This run uses the ASAP7 PDK with modified .lib files. The gates' delay, capacitance and power values were changed, so the results differ from those of the original ASAP7. The other PDK files (.lef, .gds, wire RC) are unchanged.

<file path="src/rtl/multicycle_ctrl.sv">
// ---------------------------------------------------------------------------
// multicycle_ctrl -- main control FSM of the multicycle core.
//
// Sequences fetch / decode / execute / memory / writeback over several
// clocks. The single ALU is shared between the PC increment, address
// generation and data operations. This block drives the ALU decoder, the
// datapath mux selects and the write enables. Architectural writes are
// gated by the condition-check result.
//
// Parameters
//   CNT_W    width of the retired-instruction counter
//   TIMEOUT  memory wait cycles before bus_err sets (0 = check disabled)
//
// Ports
//   clk, rst_n          clock (rising edge), async active-low reset
//   op, funct, rd       instruction fields [27:26], [25:20], dest register
//   cond_ex             condition check passed (combinational)
//   mem_ready           memory finished the current access this cycle
//   alu_op              1 = funct-decoded ALU op, 0 = force ADD
//   alu_src_a/b         ALU operand selects
//   result_src          0 = ALU out reg, 1 = data reg, 2 = ALU result
//   adr_src             0 = PC, 1 = result bus
//   ir_write, mem_w,
//   reg_w, pc_write     strobes
//   illegal             one-cycle pulse on an op=11 decode
//   bus_err             sticky memory-timeout flag
//   retired             retired-instruction count
//
// Optional feature macro: MULTICYCLE_CTRL_PERF_EN
//   defined   -> retired counts completed instructions
//   undefined -> retired is tied to 0
// ---------------------------------------------------------------------------
module multicycle_ctrl #(
   parameter int CNT_W   = 32,
   parameter int TIMEOUT = 255
) (
   input  logic             clk,
   input  logic             rst_n,
   input  logic [1:0]       op,
   input  logic [5:0]       funct,
   input  logic [3:0]       rd,
   input  logic             cond_ex,
   input  logic             mem_ready,
   output logic             alu_op,
   output logic             alu_src_a,
   output logic [1:0]       alu_src_b,
   output logic [1:0]       result_src,
   output logic             adr_src,
   output logic             ir_write,
   output logic             mem_w,
   output logic             reg_w,
   output logic             pc_write,
   output logic             illegal,
   output logic             bus_err,
   output logic [CNT_W-1:0] retired
);

   typedef enum logic [3:0] {
      FETCH  = 4'd0,
      DECODE = 4'd1,
      MEMADR = 4'd2,
      MEMRD  = 4'd3,
      MEMWB  = 4'd4,
      MEMWR  = 4'd5,
      EXECR  = 4'd6,
      EXECI  = 4'd7,
      ALUWB  = 4'd8,
      BRANCH = 4'd9
   } state_e;

   localparam int WCNT_W = (TIMEOUT > 1) ? $clog2(TIMEOUT + 1) : 1;
   localparam logic [WCNT_W-1:0] TMO    = WCNT_W'(TIMEOUT);
   localparam logic [WCNT_W-1:0] WONE   = WCNT_W'(1);
   localparam logic              TMO_EN = (TIMEOUT != 0);

   state_e            state_q, state_d;
   logic [WCNT_W-1:0] wcnt_q, wcnt_d;
   logic              bus_err_q, bus_err_d;
   logic              waiting;

   // funct[4:1] only matter to the ALU decoder, not to sequencing
   logic unused_funct;
   assign unused_funct = ^funct[4:1];

   // ---------------- next-state ----------------
   always_comb begin
      state_d = FETCH;
      unique case (state_q)
         FETCH:  state_d = mem_ready ? DECODE : FETCH;
         DECODE: begin
            unique case (op)
               2'b00:   state_d = funct[5] ? EXECI : EXECR;
               2'b01:   state_d = MEMADR;
               2'b10:   state_d = BRANCH;
               default: state_d = FETCH;   // illegal
            endcase
         end
         MEMADR: state_d = funct[0] ? MEMRD : MEMWR;
         MEMRD:  state_d = mem_ready ? MEMWB : MEMRD;
         MEMWB:  state_d = FETCH;
         // a failed-condition store skips the memory handshake entirely
         MEMWR:  state_d = (mem_ready || !cond_ex) ? FETCH : MEMWR;
         EXECR:  state_d = ALUWB;
         EXECI:  state_d = ALUWB;
         ALUWB:  state_d = FETCH;
         BRANCH: state_d = FETCH;
         default: state_d = FETCH;
      endcase
   end

   // ---------------- output decode ----------------
   always_comb begin
      alu_op     = 1'b0;
      alu_src_a  = 1'b0;
      alu_src_b  = 2'd0;
      result_src = 2'd0;
      adr_src    = 1'b0;
      ir_write   = 1'b0;
      mem_w      = 1'b0;
      reg_w      = 1'b0;
      pc_write   = 1'b0;
      illegal    = 1'b0;
      unique case (state_q)
         FETCH: begin
            alu_src_a  = 1'b1;
            alu_src_b  = 2'd2;
            result_src = 2'd2;
            // strobes stay low while reset is held, whatever mem_ready does
            ir_write   = mem_ready & rst_n;
            pc_write   = mem_ready & rst_n;
         end
         DECODE: begin
            alu_src_a  = 1'b1;
            alu_src_b  = 2'd2;
            result_src = 2'd2;
            illegal    = (op == 2'b11);
         end
         MEMADR: begin
            alu_src_b  = 2'd1;
         end
         MEMRD: begin
            adr_src    = 1'b1;
         end
         MEMWB: begin
            result_src = 2'd1;
            // rd=15 redirects the write into the PC
            pc_write   = cond_ex & (rd == 4'd15);
            reg_w      = cond_ex & (rd != 4'd15);
         end
         MEMWR: begin
            adr_src    = 1'b1;
            mem_w      = cond_ex;
         end
         EXECR: begin
            alu_op     = 1'b1;
         end
         EXECI: begin
            alu_op     = 1'b1;
            alu_src_b  = 2'd1;
         end
         ALUWB: begin
            result_src = 2'd0;
            pc_write   = cond_ex & (rd == 4'd15);
            reg_w      = cond_ex & (rd != 4'd15);
         end
         BRANCH: begin
            alu_src_b  = 2'd1;
            result_src = 2'd2;
            pc_write   = cond_ex;
         end
         default: ;
      endcase
   end

   // ---------------- memory wait watchdog ----------------
   // Counts only while parked in a memory-wait state; leaving the state or
   // seeing mem_ready clears it. With TIMEOUT=0 it saturates at 0.
   assign waiting = ((state_q == FETCH) || (state_q == MEMRD) || (state_q == MEMWR))
                    && !mem_ready && (state_d == state_q);

   always_comb begin
      wcnt_d = '0;
      if (waiting)
         wcnt_d = (wcnt_q == TMO) ? wcnt_q : wcnt_q + WONE;
   end

   assign bus_err_d = bus_err_q | (TMO_EN & waiting & (wcnt_d == TMO));
   assign bus_err   = bus_err_q;

   always_ff @(posedge clk or negedge rst_n) begin
      if (!rst_n) begin
         state_q   <= FETCH;
         wcnt_q    <= '0;
         bus_err_q <= 1'b0;
      end else begin
         state_q   <= state_d;
         wcnt_q    <= wcnt_d;
         bus_err_q <= bus_err_d;
      end
   end

   // ---------------- retired-instruction counter ----------------
`ifdef MULTICYCLE_CTRL_PERF_EN
   logic [CNT_W-1:0] retired_q, retired_d;
   logic             retire;

   // completion = leaving a final state for FETCH; illegal decodes go
   // DECODE->FETCH and are therefore not counted
   assign retire = (state_d == FETCH) &&
                   ((state_q == MEMWB) || (state_q == MEMWR) ||
                    (state_q == ALUWB) || (state_q == BRANCH));
   assign retired_d = retire ? retired_q + CNT_W'(1) : retired_q;

   always_ff @(posedge clk or negedge rst_n) begin
      if (!rst_n) retired_q <= '0;
      else        retired_q <= retired_d;
   end

   assign retired = retired_q;
`else
   assign retired = '0;
`endif

endmodule

</file>
<file path="config.mk">
export PLATFORM = asap7
export DESIGN_NAME = multicycle_ctrl
export DESIGN_NICKNAME = d
export VERILOG_FILES = /design/src/rtl/multicycle_ctrl.sv
export SDC_FILE = /design/constraint.sdc
export NUM_CORES = 1
export LEC_CHECK = 0
export BUFFER_PORTS_ARGS = -buffer_cell BUFx3_ASAP7_75t_R
export CORE_MARGIN = 2
export CORE_UTILIZATION = 50
export CORNER = TC
export DETAILED_ROUTE_END_ITERATION = 12
export PLACE_DENSITY = 0.84
export SLEW_MARGIN = 15
export SYNTH_ARGS = -nofsm -noshare
export SYNTH_HDL_FRONTEND = slang
export SYNTH_SLANG_ARGS = --single-unit
export TC_NLDM_LIB_FILES = /design/modified/asap7sc7p5t_AO_RVT_TT_nldm_211120.lib /design/modified/asap7sc7p5t_INVBUF_RVT_TT_nldm_220122.lib /design/modified/asap7sc7p5t_OA_RVT_TT_nldm_211120.lib /design/modified/asap7sc7p5t_SIMPLE_RVT_TT_nldm_211120.lib /design/modified/asap7sc7p5t_SEQ_RVT_TT_nldm_220123.lib
export TNS_END_PERCENT = 50
</file>
<file path="constraint.sdc">
# times in ps, capacitances in fF
create_clock -name clk -period 380 [get_ports clk]
set_clock_uncertainty 15 [all_clocks]
set_input_delay 57 -clock clk [delete_from_list [all_inputs] [get_ports clk]]
set_output_delay 57 -clock clk [all_outputs]
set_load 5 [all_outputs]
</file>
<file path="asap7_excerpts/config.mk">
# From asap7/config.mk (excerpt)
# The design's config.mk overrides what is set with ?=.
export DONT_USE_CELLS          = *x1p*_ASAP7* *xp*_ASAP7*
export DONT_USE_CELLS          += SDF* ICG*
export PLACE_DENSITY ?= 0.60
export MIN_ROUTING_LAYER       ?= M2
export MIN_CLK_ROUTING_LAYER   ?= M4
export MAX_ROUTING_LAYER       ?= M7
</file>
<file path="asap7_excerpts/tech.lef">
# From asap7/lef/asap7_tech_1x_201209.lef (excerpt)
LAYER M2
  TYPE ROUTING ;
  DIRECTION HORIZONTAL ;
  WIDTH 0.018 ;
  PITCH 0.045 0.036 ;
END M2
LAYER M3
  TYPE ROUTING ;
  DIRECTION VERTICAL ;
  PITCH 0.036 ;
  WIDTH 0.018 ;
END M3
LAYER M4
  TYPE ROUTING ;
  DIRECTION HORIZONTAL ;
  PITCH 0.048 ;
  WIDTH 0.024 ;
END M4
LAYER M5
  TYPE ROUTING ;
  DIRECTION VERTICAL ;
  PITCH 0.048 ;
  WIDTH 0.024 ;
END M5
LAYER M6
  TYPE ROUTING ;
  DIRECTION HORIZONTAL ;
  PITCH 0.064 ;
  WIDTH 0.032 ;
END M6
LAYER M7
  TYPE ROUTING ;
  DIRECTION VERTICAL ;
  PITCH 0.064 ;
  WIDTH 0.032 ;
  TYPE ROUTING ;
  DIRECTION VERTICAL ;
END M7
# From asap7/lef/asap7sc7p5t_28_R_1x_220121a.lef (excerpt)
SITE asap7sc7p5t
  CLASS CORE ;
  SIZE 0.054 BY 0.270 ;
END asap7sc7p5t
</file>
<file path="asap7_excerpts/setRC.tcl">
# From asap7/setRC.tcl (excerpt)
# Resistance in kohm and capacitance in fF, per um of wire. Final timing uses extracted values instead.
set_layer_rc -layer M2 -resistance 4.62311E-02 -capacitance 1.84542E-01
set_layer_rc -layer M3 -resistance 3.63251E-02 -capacitance 1.53955E-01
set_layer_rc -layer M4 -resistance 2.03083E-02 -capacitance 1.89434E-01
set_layer_rc -layer M5 -resistance 1.93005E-02 -capacitance 1.71593E-01
set_layer_rc -layer M6 -resistance 1.18619E-02 -capacitance 1.76146E-01
set_layer_rc -layer M7 -resistance 1.25311E-02 -capacitance 1.47030E-01
set_wire_rc -signal -resistance 3.23151E-02 -capacitance 1.73323E-01
set_wire_rc -clock -resistance 5.13971E-02 -capacitance 1.44549E-01
</file>
<file path="asap7_excerpts/modified/cells.lib">
/* Modified .lib (not the original ASAP7 values) */
/* An excerpt, not the whole library; the values are the modified ones that the flow read. It holds,
   for a selection of cell families, the type with the most total area after synthesis of run 1.
   Some cells of the worst setup path after layout of run 1 are included. Delay tables are given for
   some arcs of that path, cut to the rows and columns near its slews and loads. The other tables
   are samples, cut to their first index points. Units and nominal conditions, the same in each
   file, are given once. Everything else is left out. */
/* /design/modified/asap7sc7p5t_AO_RVT_TT_nldm_211120.lib (modified) */
library (asap7sc7p5t_AO_RVT_TT_nldm_211120) {
  delay_model : table_lookup;
  capacitive_load_unit (1,ff);
  leakage_power_unit : "1pW";
  time_unit : "1ps";
  voltage_unit : "1V";
  nom_voltage : 0.7;
  lu_table_template (delay_template_7x7_x1) {
    variable_1 : input_net_transition;
    variable_2 : total_output_net_capacitance;
  }
  cell (AO21x1_ASAP7_75t_R) {
    area : 0.08748;
    leakage_power () {
      value : 54.5999;
    }
    pin (Y) {
      direction : output;
      function : "(A1 * A2) + (B)";
      max_capacitance : 46.08;
      timing () {
        related_pin : "A2";
        timing_sense : positive_unate;
        timing_type : combinational;
        cell_rise (delay_template_7x7_x1) {
          index_1 ("5, 10, 20, 40");
          index_2 ("0.72, 1.44");
          values ( \
            "12.6029, 15.0788", \
            "13.7469, 16.2178", \
            "15.9173, 18.3793", \
            "18.9256, 21.4525" \
          );
        }
      }
    }
    pin (A1) {
      direction : input;
      capacitance : 0.489302;
    }
    pin (A2) {
      direction : input;
      capacitance : 0.501618;
    }
    pin (B) {
      direction : input;
      capacitance : 0.502249;
    }
  }
}
/* /design/modified/asap7sc7p5t_INVBUF_RVT_TT_nldm_220122.lib (modified) */
library (asap7sc7p5t_INVBUF_RVT_TT_nldm_211120) {
  lu_table_template (delay_template_7x7_x1) {
    variable_1 : input_net_transition;
    variable_2 : total_output_net_capacitance;
  }
  power_lut_template (power_template_7x7_x1) {
    variable_1 : input_transition_time;
    variable_2 : total_output_net_capacitance;
  }
  cell (BUFx2_ASAP7_75t_R) {
    area : 0.0729;
    leakage_power () {
      value : 65.4845;
    }
    pin (Y) {
      direction : output;
      function : "A";
      max_capacitance : 92.16;
      internal_power () {
        related_pin : "A";
        rise_power (power_template_7x7_x1) {
          index_1 ("5, 10");
          index_2 ("1.44, 2.88, 5.76");
          values ( \
            "0.165103, 0.172999, 0.180129", \
            "0.161641, 0.168881, 0.176955" \
          );
        }
      }
    }
    pin (A) {
      direction : input;
      capacitance : 0.470166;
    }
  }
  cell (BUFx3_ASAP7_75t_R) {
    area : 0.08748;
    pin (Y) {
      direction : output;
      function : "A";
      max_capacitance : 92.16;
      timing () {
        related_pin : "A";
        timing_sense : positive_unate;
        timing_type : combinational;
        cell_rise (delay_template_7x7_x1) {
          index_1 ("5, 10");
          index_2 ("2.88, 5.76");
          values ( \
            "16.1461, 19.9875", \
            "17.7478, 21.5868" \
          );
        }
      }
    }
    pin (A) {
      direction : input;
      capacitance : 0.554039;
    }
  }
  cell (INVx1_ASAP7_75t_R) {
    area : 0.04374;
    leakage_power () {
      value : 39.9039;
    }
    pin (Y) {
      direction : output;
      function : "!A";
      max_capacitance : 46.08;
      timing () {
        related_pin : "A";
        timing_sense : negative_unate;
        timing_type : combinational;
        cell_rise (delay_template_7x7_x1) {
          index_1 ("10, 20, 40, 80");
          index_2 ("1.44, 2.88, 5.76, 11.52");
          values ( \
            "9.0604, 13.5041, 22.4156, 40.1244", \
            "11.9095, 16.5084, 25.3169, 42.9326", \
            "16.1449, 22.0242, 31.1703, 48.7601", \
            "21.9362, 30.2177, 42.3693, 60.8035" \
          );
        }
      }
    }
    pin (A) {
      direction : input;
      capacitance : 0.725316;
    }
  }
}
/* /design/modified/asap7sc7p5t_OA_RVT_TT_nldm_211120.lib (modified) */
library (asap7sc7p5t_OA_RVT_TT_nldm_211120) {
  lu_table_template (delay_template_7x7_x1) {
    variable_1 : input_net_transition;
    variable_2 : total_output_net_capacitance;
  }
  power_lut_template (power_template_7x7_x1) {
    variable_1 : input_transition_time;
    variable_2 : total_output_net_capacitance;
  }
  cell (OA21x2_ASAP7_75t_R) {
    area : 0.10206;
    leakage_power () {
      value : 108.471;
    }
    pin (Y) {
      direction : output;
      function : "(A1 * B) + (A2 * B)";
      max_capacitance : 92.16;
      timing () {
        related_pin : "A1";
        timing_sense : positive_unate;
        timing_type : combinational;
        cell_rise (delay_template_7x7_x1) {
          index_1 ("5, 10, 20");
          index_2 ("1.44, 2.88");
          values ( \
            "16.1969, 19.0288", \
            "17.3647, 20.1947", \
            "19.9067, 22.6937" \
          );
        }
      }
      internal_power () {
        related_pin : "B";
        when : "(!A1 * A2)";
        rise_power (power_template_7x7_x1) {
          index_1 ("5, 10");
          index_2 ("1.44, 2.88");
          values ( \
            "0.161334, 0.16913", \
            "0.157895, 0.165456" \
          );
        }
      }
    }
    pin (A1) {
      direction : input;
      capacitance : 0.604606;
    }
    pin (A2) {
      direction : input;
      capacitance : 0.637531;
    }
    pin (B) {
      direction : input;
      capacitance : 0.624193;
    }
  }
}
/* /design/modified/asap7sc7p5t_SIMPLE_RVT_TT_nldm_211120.lib (modified) */
library (asap7sc7p5t_SIMPLE_RVT_TT_nldm_211120) {
  lu_table_template (delay_template_7x7_x1) {
    variable_1 : input_net_transition;
    variable_2 : total_output_net_capacitance;
  }
  cell (AND2x2_ASAP7_75t_R) {
    area : 0.08748;
    leakage_power () {
      value : 65.9058;
    }
    pin (Y) {
      direction : output;
      function : "(A * B)";
      max_capacitance : 92.16;
      timing () {
        related_pin : "B";
        timing_sense : positive_unate;
        timing_type : combinational;
        cell_rise (delay_template_7x7_x1) {
          index_1 ("20, 40, 80");
          index_2 ("1.44, 2.88");
          values ( \
            "15.4177, 17.7081", \
            "18.6788, 21.0252", \
            "22.9922, 25.3642" \
          );
        }
      }
    }
    pin (A) {
      direction : input;
      capacitance : 0.541325;
    }
    pin (B) {
      direction : input;
      capacitance : 0.589481;
    }
  }
  cell (NAND2x1_ASAP7_75t_R) {
    area : 0.08748;
    leakage_power () {
      value : 44.7054;
    }
    pin (Y) {
      direction : output;
      function : "(!A) + (!B)";
      max_capacitance : 46.08;
      timing () {
        related_pin : "A";
        timing_sense : negative_unate;
        timing_type : combinational;
        cell_rise (delay_template_7x7_x1) {
          index_1 ("5, 10");
          index_2 ("0.72, 1.44");
          values ( \
            "8.40545, 10.8065", \
            "9.79493, 12.2747" \
          );
        }
      }
    }
    pin (A) {
      direction : input;
      capacitance : 1.15851;
    }
    pin (B) {
      direction : input;
      capacitance : 1.15869;
    }
  }
  cell (NOR2x1_ASAP7_75t_R) {
    area : 0.08748;
    leakage_power () {
      value : 67.2915;
    }
    pin (Y) {
      direction : output;
      function : "(!A * !B)";
      max_capacitance : 46.08;
      timing () {
        related_pin : "A";
        timing_sense : negative_unate;
        timing_type : combinational;
        cell_rise (delay_template_7x7_x1) {
          index_1 ("5, 10");
          index_2 ("0.72, 1.44");
          values ( \
            "7.12204, 9.27502", \
            "8.27587, 10.4459" \
          );
        }
      }
    }
    pin (A) {
      direction : input;
      capacitance : 1.09148;
    }
    pin (B) {
      direction : input;
      capacitance : 1.10873;
    }
  }
  cell (OR2x2_ASAP7_75t_R) {
    area : 0.08748;
    pin (Y) {
      direction : output;
      function : "(A) + (B)";
      max_capacitance : 92.16;
      timing () {
        related_pin : "B";
        timing_sense : positive_unate;
        timing_type : combinational;
        cell_rise (delay_template_7x7_x1) {
          index_1 ("5, 10");
          index_2 ("1.44, 2.88");
          values ( \
            "9.83565, 11.704", \
            "10.7701, 12.6712" \
          );
        }
      }
    }
    pin (A) {
      direction : input;
      capacitance : 0.628329;
    }
    pin (B) {
      direction : input;
      capacitance : 0.645747;
    }
  }
  cell (OR3x1_ASAP7_75t_R) {
    area : 0.08748;
    leakage_power () {
      value : 44.4539;
    }
    pin (Y) {
      direction : output;
      function : "(A) + (B) + (C)";
      max_capacitance : 46.08;
    }
    pin (A) {
      direction : input;
      capacitance : 0.733471;
    }
    pin (B) {
      direction : input;
      capacitance : 0.685797;
    }
    pin (C) {
      direction : input;
      capacitance : 0.686152;
    }
  }
  cell (TIEHIx1_ASAP7_75t_R) {
    area : 0.04374;
    leakage_power () {
      value : 0.710235;
    }
    pin (H) {
      direction : output;
      function : "1";
    }
  }
  cell (XNOR2x2_ASAP7_75t_R) {
    area : 0.16038;
    leakage_power () {
      value : 111.172;
    }
    pin (Y) {
      direction : output;
      function : "(A * B) + (!A * !B)";
      max_capacitance : 92.16;
      timing () {
        related_pin : "A";
        timing_sense : positive_unate;
        timing_type : combinational;
        when : "B";
        cell_rise (delay_template_7x7_x1) {
          index_1 ("5, 10");
          index_2 ("1.44, 2.88, 5.76");
          values ( \
            "13.183, 15.4078, 19.2286", \
            "13.8781, 16.1026, 19.9241" \
          );
        }
      }
    }
    pin (A) {
      direction : input;
      capacitance : 0.962928;
    }
    pin (B) {
      direction : input;
      capacitance : 0.930945;
    }
  }
}
/* /design/modified/asap7sc7p5t_SEQ_RVT_TT_nldm_220123.lib (modified) */
library (asap7sc7p5t_SEQ_RVT_TT_nldm_220123) {
  lu_table_template (delay_template_7x7) {
    variable_1 : input_net_transition;
    variable_2 : total_output_net_capacitance;
  }
  power_lut_template (passive_power_template_7x1) {
    variable_1 : input_transition_time;
  }
  cell (DFFASRHQNx1_ASAP7_75t_R) {
    area : 0.37908;
    leakage_power () {
      value : 207.76;
    }
    pin (QN) {
      direction : output;
      function : "IQN";
      max_capacitance : 46.08;
      timing () {
        related_pin : "CLK";
        timing_sense : non_unate;
        timing_type : rising_edge;
        cell_fall (delay_template_7x7) {
          index_1 ("20, 40");
          index_2 ("5.76, 11.52, 23.04");
          values ( \
            "44.5836, 55.8267, 75.9892", \
            "47.5329, 58.7839, 78.9308" \
          );
        }
      }
    }
    pin (CLK) {
      direction : input;
      capacitance : 0.486044;
      internal_power () {
        when : "(!D * !RESETN * !SETN * !QN)";
        rise_power (passive_power_template_7x1) {
          index_1 ("5, 10");
          values ( \
            "0.256333, 0.253544" \
          );
        }
      }
    }
    pin (D) {
      direction : input;
      capacitance : 0.589763;
    }
    pin (RESETN) {
      direction : input;
      capacitance : 0.776779;
    }
    pin (SETN) {
      direction : input;
      capacitance : 1.13342;
    }
    ff (IQN,IQNN) {
      clear : "!SETN";
      clocked_on : "CLK";
      next_state : "!D";
      preset : "!RESETN";
    }
  }
}
</file>
The following results are with the modified .lib, not the original.
== The excerpt's cells in the synthesized netlist of run 1 ==
Cells by type
  DFFASRHQNx1: count 13, total area 4.928 µm²
  BUFx2: count 37, total area 2.697 µm²
  OA21x2: count 9, total area 0.919 µm²
  AND2x2: count 7, total area 0.612 µm²
  NAND2x1: count 7, total area 0.612 µm²
  NOR2x1: count 6, total area 0.525 µm²
  AO21x1: count 5, total area 0.437 µm²
  INVx1: count 9, total area 0.394 µm²
  OR3x1: count 4, total area 0.350 µm²
  XNOR2x2: count 2, total area 0.321 µm²
  OR2x2: count 3, total area 0.262 µm²
  BUFx3: count 2, total area 0.175 µm²
  TIEHIx1: count 1, total area 0.044 µm²
  types not in the excerpt (15): count 33, total area 3.703 µm²
  all cells: count 138, total area 15.980 µm²

== Slew, load and delay along the final worst setup path of run 1 ==
With extracted wires. A load is pins plus wire; the timer also models wire resistance, so a delay can differ from the table's value at that load.
Launch
  kind: reg2out
  clock arrival at the launching flip-flop: 36.6 ps
Arcs
  DFFASRHQNx1: pins CLK->QN, edge in and out rise->fall, input wire delay 0.0 ps, input transition 21.2 ps, fanout 7, output load 6.72 fF, arc delay 46.2 ps, arrival at the output 82.8 ps
  INVx1: pins A->Y, edge in and out fall->rise, input wire delay 0.7 ps, input transition 34.1 ps, fanout 4, output load 3.30 fF, arc delay 21.6 ps, arrival at the output 105.2 ps
  AND2x2: pins B->Y, edge in and out rise->rise, input wire delay 0.2 ps, input transition 28.4 ps, fanout 4, output load 2.64 fF, arc delay 18.6 ps, arrival at the output 124.0 ps
  AO21x1: pins A2->Y, edge in and out rise->rise, input wire delay 0.2 ps, input transition 11.5 ps, fanout 1, output load 0.72 fF, arc delay 14.0 ps, arrival at the output 138.2 ps
  AND4x1: pins D->Y, edge in and out rise->rise, input wire delay 0.1 ps, input transition 8.8 ps, fanout 1, output load 0.73 fF, arc delay 19.4 ps, arrival at the output 157.7 ps
  OR2x2: pins B->Y, edge in and out rise->rise, input wire delay 0.1 ps, input transition 9.8 ps, fanout 1, output load 0.60 fF, arc delay 9.6 ps, arrival at the output 167.4 ps
  BUFx3: pins A->Y, edge in and out rise->rise, input wire delay 0.0 ps, input transition 4.1 ps, fanout 1, output load 5.26 fF, arc delay 18.7 ps, arrival at the output 186.1 ps
At the end point
  arrival: 186.8 ps
  data required time: 308.0 ps
  path slack: 121.2 ps

The following results are with the modified .lib, not the original.
==> results of run 1 <==
[critical path, stage by stage, from the launching register on]
cell and delay, ps:
DFFASRHQNx1 46, INVx1 22, AND2x2 19, AO21x1 14, AND4x1 19, OR2x2 10
BUFx3 19
[placed cells by master, fill, tap and decap left out, drive strengths merged, types with 3 or more instances in the layout]
| master | instances |
|---|---|
| TIELO | 32 |
| BUF | 28 |
| DFFASRHQN | 13 |
| TIEHI | 13 |
| INV | 9 |
| OA21 | 9 |
| AND2 | 8 |
| AND3 | 7 |
| NAND2 | 7 |
| AND4 | 7 |
| NOR2 | 6 |
| AO21 | 5 |
| OR3 | 4 |
| OR2 | 3 |
| OA211 | 3 |
[per-stage QoR]
step                hold WS (ps)  cells  total power (uW)  cell area [sq um]
floorplan                  31.00    181             194.4              17.86
global placement           24.92    204             207.7              17.96
detailed placement         25.71    204             209.5              17.96
CTS                        12.47    208             234.2              18.28
global route               11.66    208             242.6              18.28
finish                     12.16    208             233.8              18.28
[routing by layer]
layer	wire length, um	vias up	part of all wire, %	GRT usage, %
M7	0	-	0	0
M6	0	0	0	0
M5	23	0	6.6	1.721
M4	52	35	15	3.397
M3	169	100	48	9.628
M2	103	573	30	7.819
M1	-	443	-	-
[kinds of logic (layout without fill, tap and decap cells)]
kind of cell	Yosys count	after routing
other	2	45
AND/OR/NAND/NOR	47	47
flip-flops	13	13
AO/OA/AOI/OAI	22	22
buffers and inverters	50	37
XOR/XNOR	4	4
[power groups by stage]
stage | clock network (uW) | registers, uW | logic (uW)
floorplan | 0 | 42.1 | 152
global placement | 0 | 58.8 | 149
detailed placement | 0 | 59.1 | 150
CTS | 25.1 | 58.5 | 151
global route | 26.2 | 59.8 | 157
finish | 25.0 | 58.6 | 150
[worst min-delay path by stage]
stage                       start  endpoint  slack, ps  cells past startpoint
after CTS                   rst_n   bus_err         12                      1
after detailed placement  bus_err   bus_err         26                      2
after floorplan             rst_n   bus_err         31                      0
after global placement    bus_err   bus_err         25                      2
final                       rst_n   bus_err         12                      1
after global routing        rst_n   bus_err         12                      1
[registers in the layout, indices dropped and copies added (netlist names)]
name,cells
bus_err,1
state_q,4
wcnt_q,8
[final cells by class]
class	count	area, sq um
sequential	13	4.928
tap	40	1.166
timing repair buffer	24	2.100
multi-input combinational	73	7.407
fill	181	11.75
clock buffer	4	0.3208
inverter	9	0.3937
tie	45	1.968
==> impl_metrics.tcl, run 1 <==
set metrics [dict create \
    outcome "complete, no violations" \
    swShare_pct 52.37 \
    synth_cell_type_count 28 \
    grt_usage_pct 4.618 \
    synth_top_area_cell "DFFASRHQNx1" \
    r2r_cells 5 \
    cts_setup_buffers 0 \
    grt_max_degree 15 \
    end_kind "output port" \
    cts_resized 0 \
    utilization_pct 60.87 \
    yosysSeqAreaShare_pct 30.84 \
    synthSimpleGateAreaFrac_pct 27.83 \
    hold_violations 0 \
    totalWireLength_um 349 \
    die_h_um 9.653 \
    setup_viol 0 \
    cts_buffer_depth 2 \
    drive_above_1_share_pct 33.33 \
    p_leak_uw 0.007044 \
    critPathMaxFanout 7 \
    worstSetupPathType "flop to output port" \
    synthTopCellsByArea "DFFASRHQNx1, BUFx2, OA21x2" \
    async_flop_share_pct 100.0 \
    clk_pin_slew_ps 22 \
    initial_core_util_pct 53.20 \
    drtIter0Drc 19 \
    grt_overflow 0 \
    crit_start "state_q[2]" \
    dieArea_sq_um 93.18 \
    syn_area_sq_um 15.98 \
    hpwl_um 303.1 \
    ant_nets 0 \
    cts_tree "built" \
    avgSynthCellArea_sq_um 0.1158 \
    ys_ff_latch 13 \
    pwr-share-clk_pct 10.7 \
    grt_pass1_wl_um 539 \
    synthCells 138 \
    synth_compound_area_share_pct 14.51 \
    critPathLaunchType "flop" \
    port-buffer-count 24 \
    timing.final.ws_setup_ps 121.2 \
    rows 20 \
    r2r-end "wcnt_q[5]" \
    hold_class "primary input to async pin" \
    netlist_top_cells_count "BUFx2, DFFASRHQNx1, INVx1, OA21x2" \
    max-vdd-ir-drop_mv 5.508 \
    cts_inserted_buffers 3 \
    arrival_ps 187 \
    core_sq_um 30.03 \
    synth-adder-area-share_pct 0 \
    cts_sinks 13 \
    cp.required_ps 308 \
    syn_to_final_growth_pct 14.41 \
    insertion_delay_ps 37 \
    hold_buffers 0 \
    p_switching_uw 122.4 \
    synth_comb_area_leader "simple AND/OR/NAND/NOR gates" \
    clock-root-buffer "BUFx2" \
    pwr-share-seq_pct 25.1 \
    finalMaxSlewViolations 0 \
    period_minus_slack_ps 258.8 \
    synth_top_area_share_pct 30.84 \
    remaining_drc_errors 0 \
    tightest_slew_ps 60.17 \
    p_int_uw 111.3 \
    vias 1151 \
    p_comb_share_pct 64.3 \
    fin_crit_sh_pct 68.10 \
    fin_tns_setup_ps 0 \
    ys_warn_count 1 \
    post_drt_wl_per_cell_um 1.678 \
    cap_violations 0 \
    r2r_slack_ps 176 \
    slew_headroom_pct 81.20 \
    grt_setup_unrepaired "false" \
    fin_nets 185 \
    reg2reg_from "state_q[0]" \
    grt_pass1_vias 1114 \
    antenna_cells 0 \
    post-synth-top-count-cell "BUFx2" \
    place_ws_ps 149.9 \
    max_freq_mhz 3864 \
    die_w_um 9.653 \
    via_per_inst 5.534 \
    p_per_area_nw_per_um2 12790 \
    io_pins 61 \
    synthFlopType "DFFASRHQNx1" \
    routabilityCongestion 0.5180 \
    endpoint "pc_write" \
    synth-xor-area-share_pct 4.015 \
    cts-htree-levels 1 \
    drt_pass1_iterations 3 \
]
No activity file was read; power rests on OpenSTA's default activity.
==> run 2: changes to the inputs <==
- ABC_AREA: unset -> 1
- CORE_UTILIZATION: 50 -> 48
- PLACE_DENSITY: 0.84 -> 0.8
- clock period: 380 -> 245 ps (I/O delays scaled with it)
The following results are with the modified .lib, not the original.
==> impl_metrics.tcl, run 2 <==
set metrics [dict create \
    outcome "complete, no violations" \
    grt_usage_pct 4.349 \
    crit_path_max_incr_delay_ps 53 \
    grt_pass1_vias 1184 \
    synthTopCellsByArea "DFFASRHQNx1, BUFx2, NOR2x1" \
    yosysSeqAreaShare_pct 28.91 \
    pwr-share-clk_pct 10.0 \
    die_h_um 9.958 \
    clock-root-buffer "BUFx2" \
    ys_warn_count 1 \
    worstPathCellList "INVx8 > NOR2x2 > INVx1 > NOR2x1 > AO221x1 > BUFx3" \
    synthCells 148 \
    crit_start "state_q[1]" \
    drt_pass1_iterations 3 \
    p_per_area_nw_per_um2 19310 \
    timing.final.ws_setup_ps 9.231 \
    netlist_top_cells_count "BUFx2, INVx1, DFFASRHQNx1" \
    port-buffer-count 24 \
    slew_headroom_pct 75.14 \
    grt_pass1_wl_um 564 \
    p_switching_uw 213.1 \
    post_drt_wl_per_cell_um 1.589 \
    vias 1186 \
    max-vdd-ir-drop_mv 10.68 \
    period_minus_slack_ps 235.8 \
    ys_ff_latch 13 \
    rows 21 \
    clk_pin_slew_ps 21 \
    hpwl_um 314.1 \
    die_w_um 9.958 \
    p_leak_uw 0.007869 \
    totalWireLength_um 356 \
    cp.required_ps 193 \
    p_comb_share_pct 67.3 \
    final_common_cell "TIELOx1" \
    async_flop_share_pct 100.0 \
    critPathMaxFanout 7 \
    p_int_uw 165.0 \
    dr_wl_m3_um 169 \
    setup_viol 0 \
    hold_class "primary input to async pin" \
    swShare_pct 56.35 \
    hold_violations 0 \
    tightest_slew_ps 79.56 \
    max_freq_mhz 4241 \
    cts_sinks 13 \
    remaining_drc_errors 0 \
    dieArea_sq_um 99.16 \
    top_layer "M5" \
    worstSetupPathType "flop to output port" \
    final_cell_mix "TIELOx1, BUFx3, INVx1, DFFASRHQNx1, TIEHIx1" \
    reg2reg_from "state_q[1]" \
    largest_register_ffs 8 \
    avgSynthCellArea_sq_um 0.1152 \
    drive_above_1_share_pct 29.67 \
    utilization_pct 58.67 \
    critPathLaunchType "flop" \
    synthFlopType "DFFASRHQNx1" \
    core_sq_um 33.37 \
    insertion_delay_ps 36 \
    cts_buffer_depth 2 \
    place_ws_ps 33.23 \
    drtIter0Drc 47 \
    cts_inserted_buffers 3 \
    io_pins 61 \
    cts_tree "built" \
    fin_tns_setup_ps 0 \
    synth_cell_type_count 31 \
    slowest_stage "DFFASRHQNx1" \
    wl_m2_um 118 \
    arrival_ps 184 \
    fin_nets 199 \
    syn_area_sq_um 17.04 \
    grt_overflow 0 \
    initial_core_util_pct 51.07 \
    syn_to_final_growth_pct 14.88 \
    fillers 203 \
    fin_crit_sh_pct 96.23 \
    pwr-share-seq_pct 22.7 \
    cts-htree-levels 1 \
    ant_nets 0 \
    regMostFlops "wcnt_q" \
    antenna_cells 0 \
    finalMaxSlewViolations 0 \
    synth_top_area_cell "DFFASRHQNx1" \
    post-synth-top-count-cell "BUFx2" \
    grt_max_degree 15 \
    synth_top_area_share_pct 28.91 \
    wl_m4_um 39 \
    via_per_inst 5.295 \
    routabilityCongestion 0.4967 \
    cap_violations 0 \
    end_kind "output port" \
    grt_setup_unrepaired "false" \
]
run 2: worst paths after layout:
| kind | end | slack (ps) | depth (start not counted) |
|---|---|---|---|
| setup reg to reg | bus_err | 29 | 8 |
| setup / recovery | pc_write | 9 | 6 |
| max in group asynchronous | wcnt_q[4] | 196 | 2 |
| min in group clk | state_q[3] | 9 | 2 |
| hold / removal | wcnt_q[7] | 6 | 2 |
| hold reg to reg | bus_err | 15 | 1 |
run 2: logic make-up after synthesis:
| group | after synthesis | share of synthesized area [%] |
|---|---|---|
| other | 2 | 0.5133 |
| AO/OA/AOI/OAI | 23 | 16.60 |
| AND/OR/NAND/NOR | 49 | 27.37 |
| flip-flops | 13 | 28.91 |
| XOR/XNOR | 2 | 1.882 |
| buffers and inverters | 59 | 24.72 |
run 2: final cells by class:
cell class / count / area (sq um) / share of cell area [%]
clock buffers: 4 / 0.3208 / 1.638
inverters: 19 / 0.9769 / 4.989
multi-input cells: 74 / 7.815 / 39.91
flip-flops and latches: 13 / 4.928 / 25.17
well taps: 42 / 1.225 / 6.255
tie cells: 45 / 1.968 / 10.05
repair buffers: 27 / 2.347 / 11.99
run 2: layer usage:
layer	vias up	track usage (%)
M7	-	0
M6	0	0
M5	0	2.626
M4	33	1.885
M3	90	8.866
M2	600	7.885
M1	463	-
run 2: critical path, delay by kind of cell (launching register included):
| family | cells | cell delay, ps |
|---|---|---|
| flip-flops | 1 | 53 |
| AND/OR/NAND/NOR | 2 | 22 |
| buffers and inverters | 3 | 46 |
| AO/OA/AOI/OAI | 1 | 24 |
run 2: timing repair:
item,CTS,global route
endpoints found under the hold margin,13,0
endpoints found under the setup margin,0,1
hold buffers,1,0
gates resized for setup,0,1
setup buffers,0,2
run 2: per-stage QoR:
stage	cells	hold slack, ps	total power, uW	instance area, sq um
finish	224	6.068	378.1	19.58
global route	224	6.980	392.2	19.58
CTS	222	6.837	374.8	19.39
detailed placement	217	15.23	337.3	19.00
global placement	217	15.01	334.6	19.00
floorplan	191	10.75	320.9	18.92
run 2: power by group through the flow:
stage / Sequential, uW / Clock [uW] / Combinational (uW)
4_1_cts: 86.4 / 38.0 / 250
6_report: 86.0 / 37.6 / 254
5_1_grt: 87.3 / 40.1 / 265
3_5_place_dp: 87.7 / 0 / 250
2_1_floorplan: 68.9 / 0 / 252
3_3_place_gp: 87.1 / 0 / 247
==> run 3: changes to the inputs <==
- ABC_AREA: 1 -> unset
- CORE_UTILIZATION: 48 -> 40
- PLACE_DENSITY: 0.8 -> 0.7
- SKIP_CTS_REPAIR_TIMING: unset -> 1
The following results are with the modified .lib, not the original.
==> impl_metrics.tcl, run 3 (synthesis gave the netlist of run 1 again) <==
set metrics [dict create \
    via_per_inst 5.554 \
    critPathMaxFanout 7 \
    arrival_ps 186 \
    antenna_cells 0 \
    drive_above_1_share_pct 33.73 \
    period_minus_slack_ps 237.4 \
    die_w_um 10.32 \
    insertion_delay_ps 37 \
    cts-htree-levels 1 \
    drt_pass1_iterations 3 \
    die_h_um 10.32 \
    design_area_sq_um 18.47 \
    p_per_area_nw_per_um2 19650 \
    worstSetupPathType "flop to output port" \
    end_kind "output port" \
    initial_core_util_pct 42.95 \
    routabilityCongestion 0.5300 \
    cp.required_ps 193 \
    cts_sinks 13 \
    grt_usage_pct 3.924 \
    largest_register_ffs 8 \
    grt_setup_unrepaired "false" \
    seqCellArea_sq_um 4.928 \
    cts_buffer_depth 2 \
    p_leak_uw 0.007076 \
    hold_violations 0 \
    grt_pass1_vias 1132 \
    max-vdd-ir-drop_mv 4.645 \
    final_common_cell "TIELOx1" \
    totalWireLength_um 354 \
    place_area_sq_um 18.08 \
    remaining_drc_errors 0 \
    syn_to_final_growth_pct 15.60 \
    final_cell_mix "TIELOx1, BUFx3, DFFASRHQNx1, TIEHIx1" \
    fin_cells 213 \
    dp_cells 208 \
    clk_pin_slew_ps 22 \
    setup_viol 0 \
    tightest_slew_ps 60.60 \
    fin_crit_sh_pct 96.90 \
    ant_nets 0 \
    hold_class "primary input to async pin" \
    outcome "complete, no violations" \
    finalMaxSlewViolations 0 \
    cts_inserted_buffers 3 \
    drtIter0Drc 40 \
    io_pins 61 \
    fin_nets 186 \
    grt_overflow 0 \
    clock-root-buffer "BUFx2" \
    port-buffer-count 24 \
    grt_max_degree 15 \
    hpwl_um 305.6 \
    fin_tns_setup_ps 0 \
    core_sq_um 37.21 \
    dieArea_sq_um 106.5 \
    max_freq_mhz 4212 \
    cts_tree "built" \
    critPathLaunchType "flop" \
    grt_pass1_wl_um 547 \
    regMostFlops "wcnt_q" \
    whs_ps 5.177 \
    slew_headroom_pct 81.06 \
    multi_input_area_sq_um 7.407 \
    vias 1183 \
    fillers 209 \
    rows 22 \
    post_drt_wl_per_cell_um 1.662 \
    cap_violations 0 \
]
## run 3: per-layer routing
layer	up-vias	share of wire [%]	track usage, %	wire [um]
M7	-	0	0	0
M6	0	0	0	0
M5	0	6.5	1.374	23
M2	612	28	6.348	98
M4	36	14	3.083	48
M1	445	-	-	-
M3	90	52	8.310	183
## run 3: power by group
group	leakage [uW]	internal (uW)	switching (uW)	total, uW
Clock	0.000156	18.8	20.0	38.7
Combinational	0.00555	98.4	135	233
Sequential	0.00137	55.7	35.2	90.8
## run 3: worst max-delay path, stage by stage (launching register included)
cell and delay (ps):
DFFASRHQNx1 45, INVx1 21, AND2x2 19, AO21x1 14, AND4x1 19, OR2x2 10
BUFx3 19
## run 3: path summary, 6_finish.rpt
check                      cells after the start  slack (ps)        from          to
max                                            6           8  state_q[2]    pc_write
min                                            2           5       rst_n   wcnt_q[0]
max reg2reg                                    5          38  state_q[0]   wcnt_q[5]
min reg2reg                                    2          25     bus_err     bus_err
max in group asynchronous                      2         196       rst_n  state_q[3]
min in group clk                               2           7       op[1]  state_q[3]
## run 3: stage by stage
step | setup slack, ps | power [uW] | utilization, %
4_1_cts | 6.913 | 364.2 | 49.45
3_5_place_dp | 43.00 | 325.6 | 48.59
3_3_place_gp | 44.77 | 323.3 | 48.59
5_1_grt | 0.3725 | 376.8 | 49.65
6_report | 7.602 | 362.9 | 49.65
2_1_floorplan | 60.77 | 301.5 | -
## run 3: layout make-up
cell class                 instances  area share, %
tap                               44          6.946
tie                               45          10.66
inverter                           9          2.131
clock buffer                       4          1.736
sequential                        13          26.68
timing repair buffer              25          11.76
multi-input combinational         73          40.09
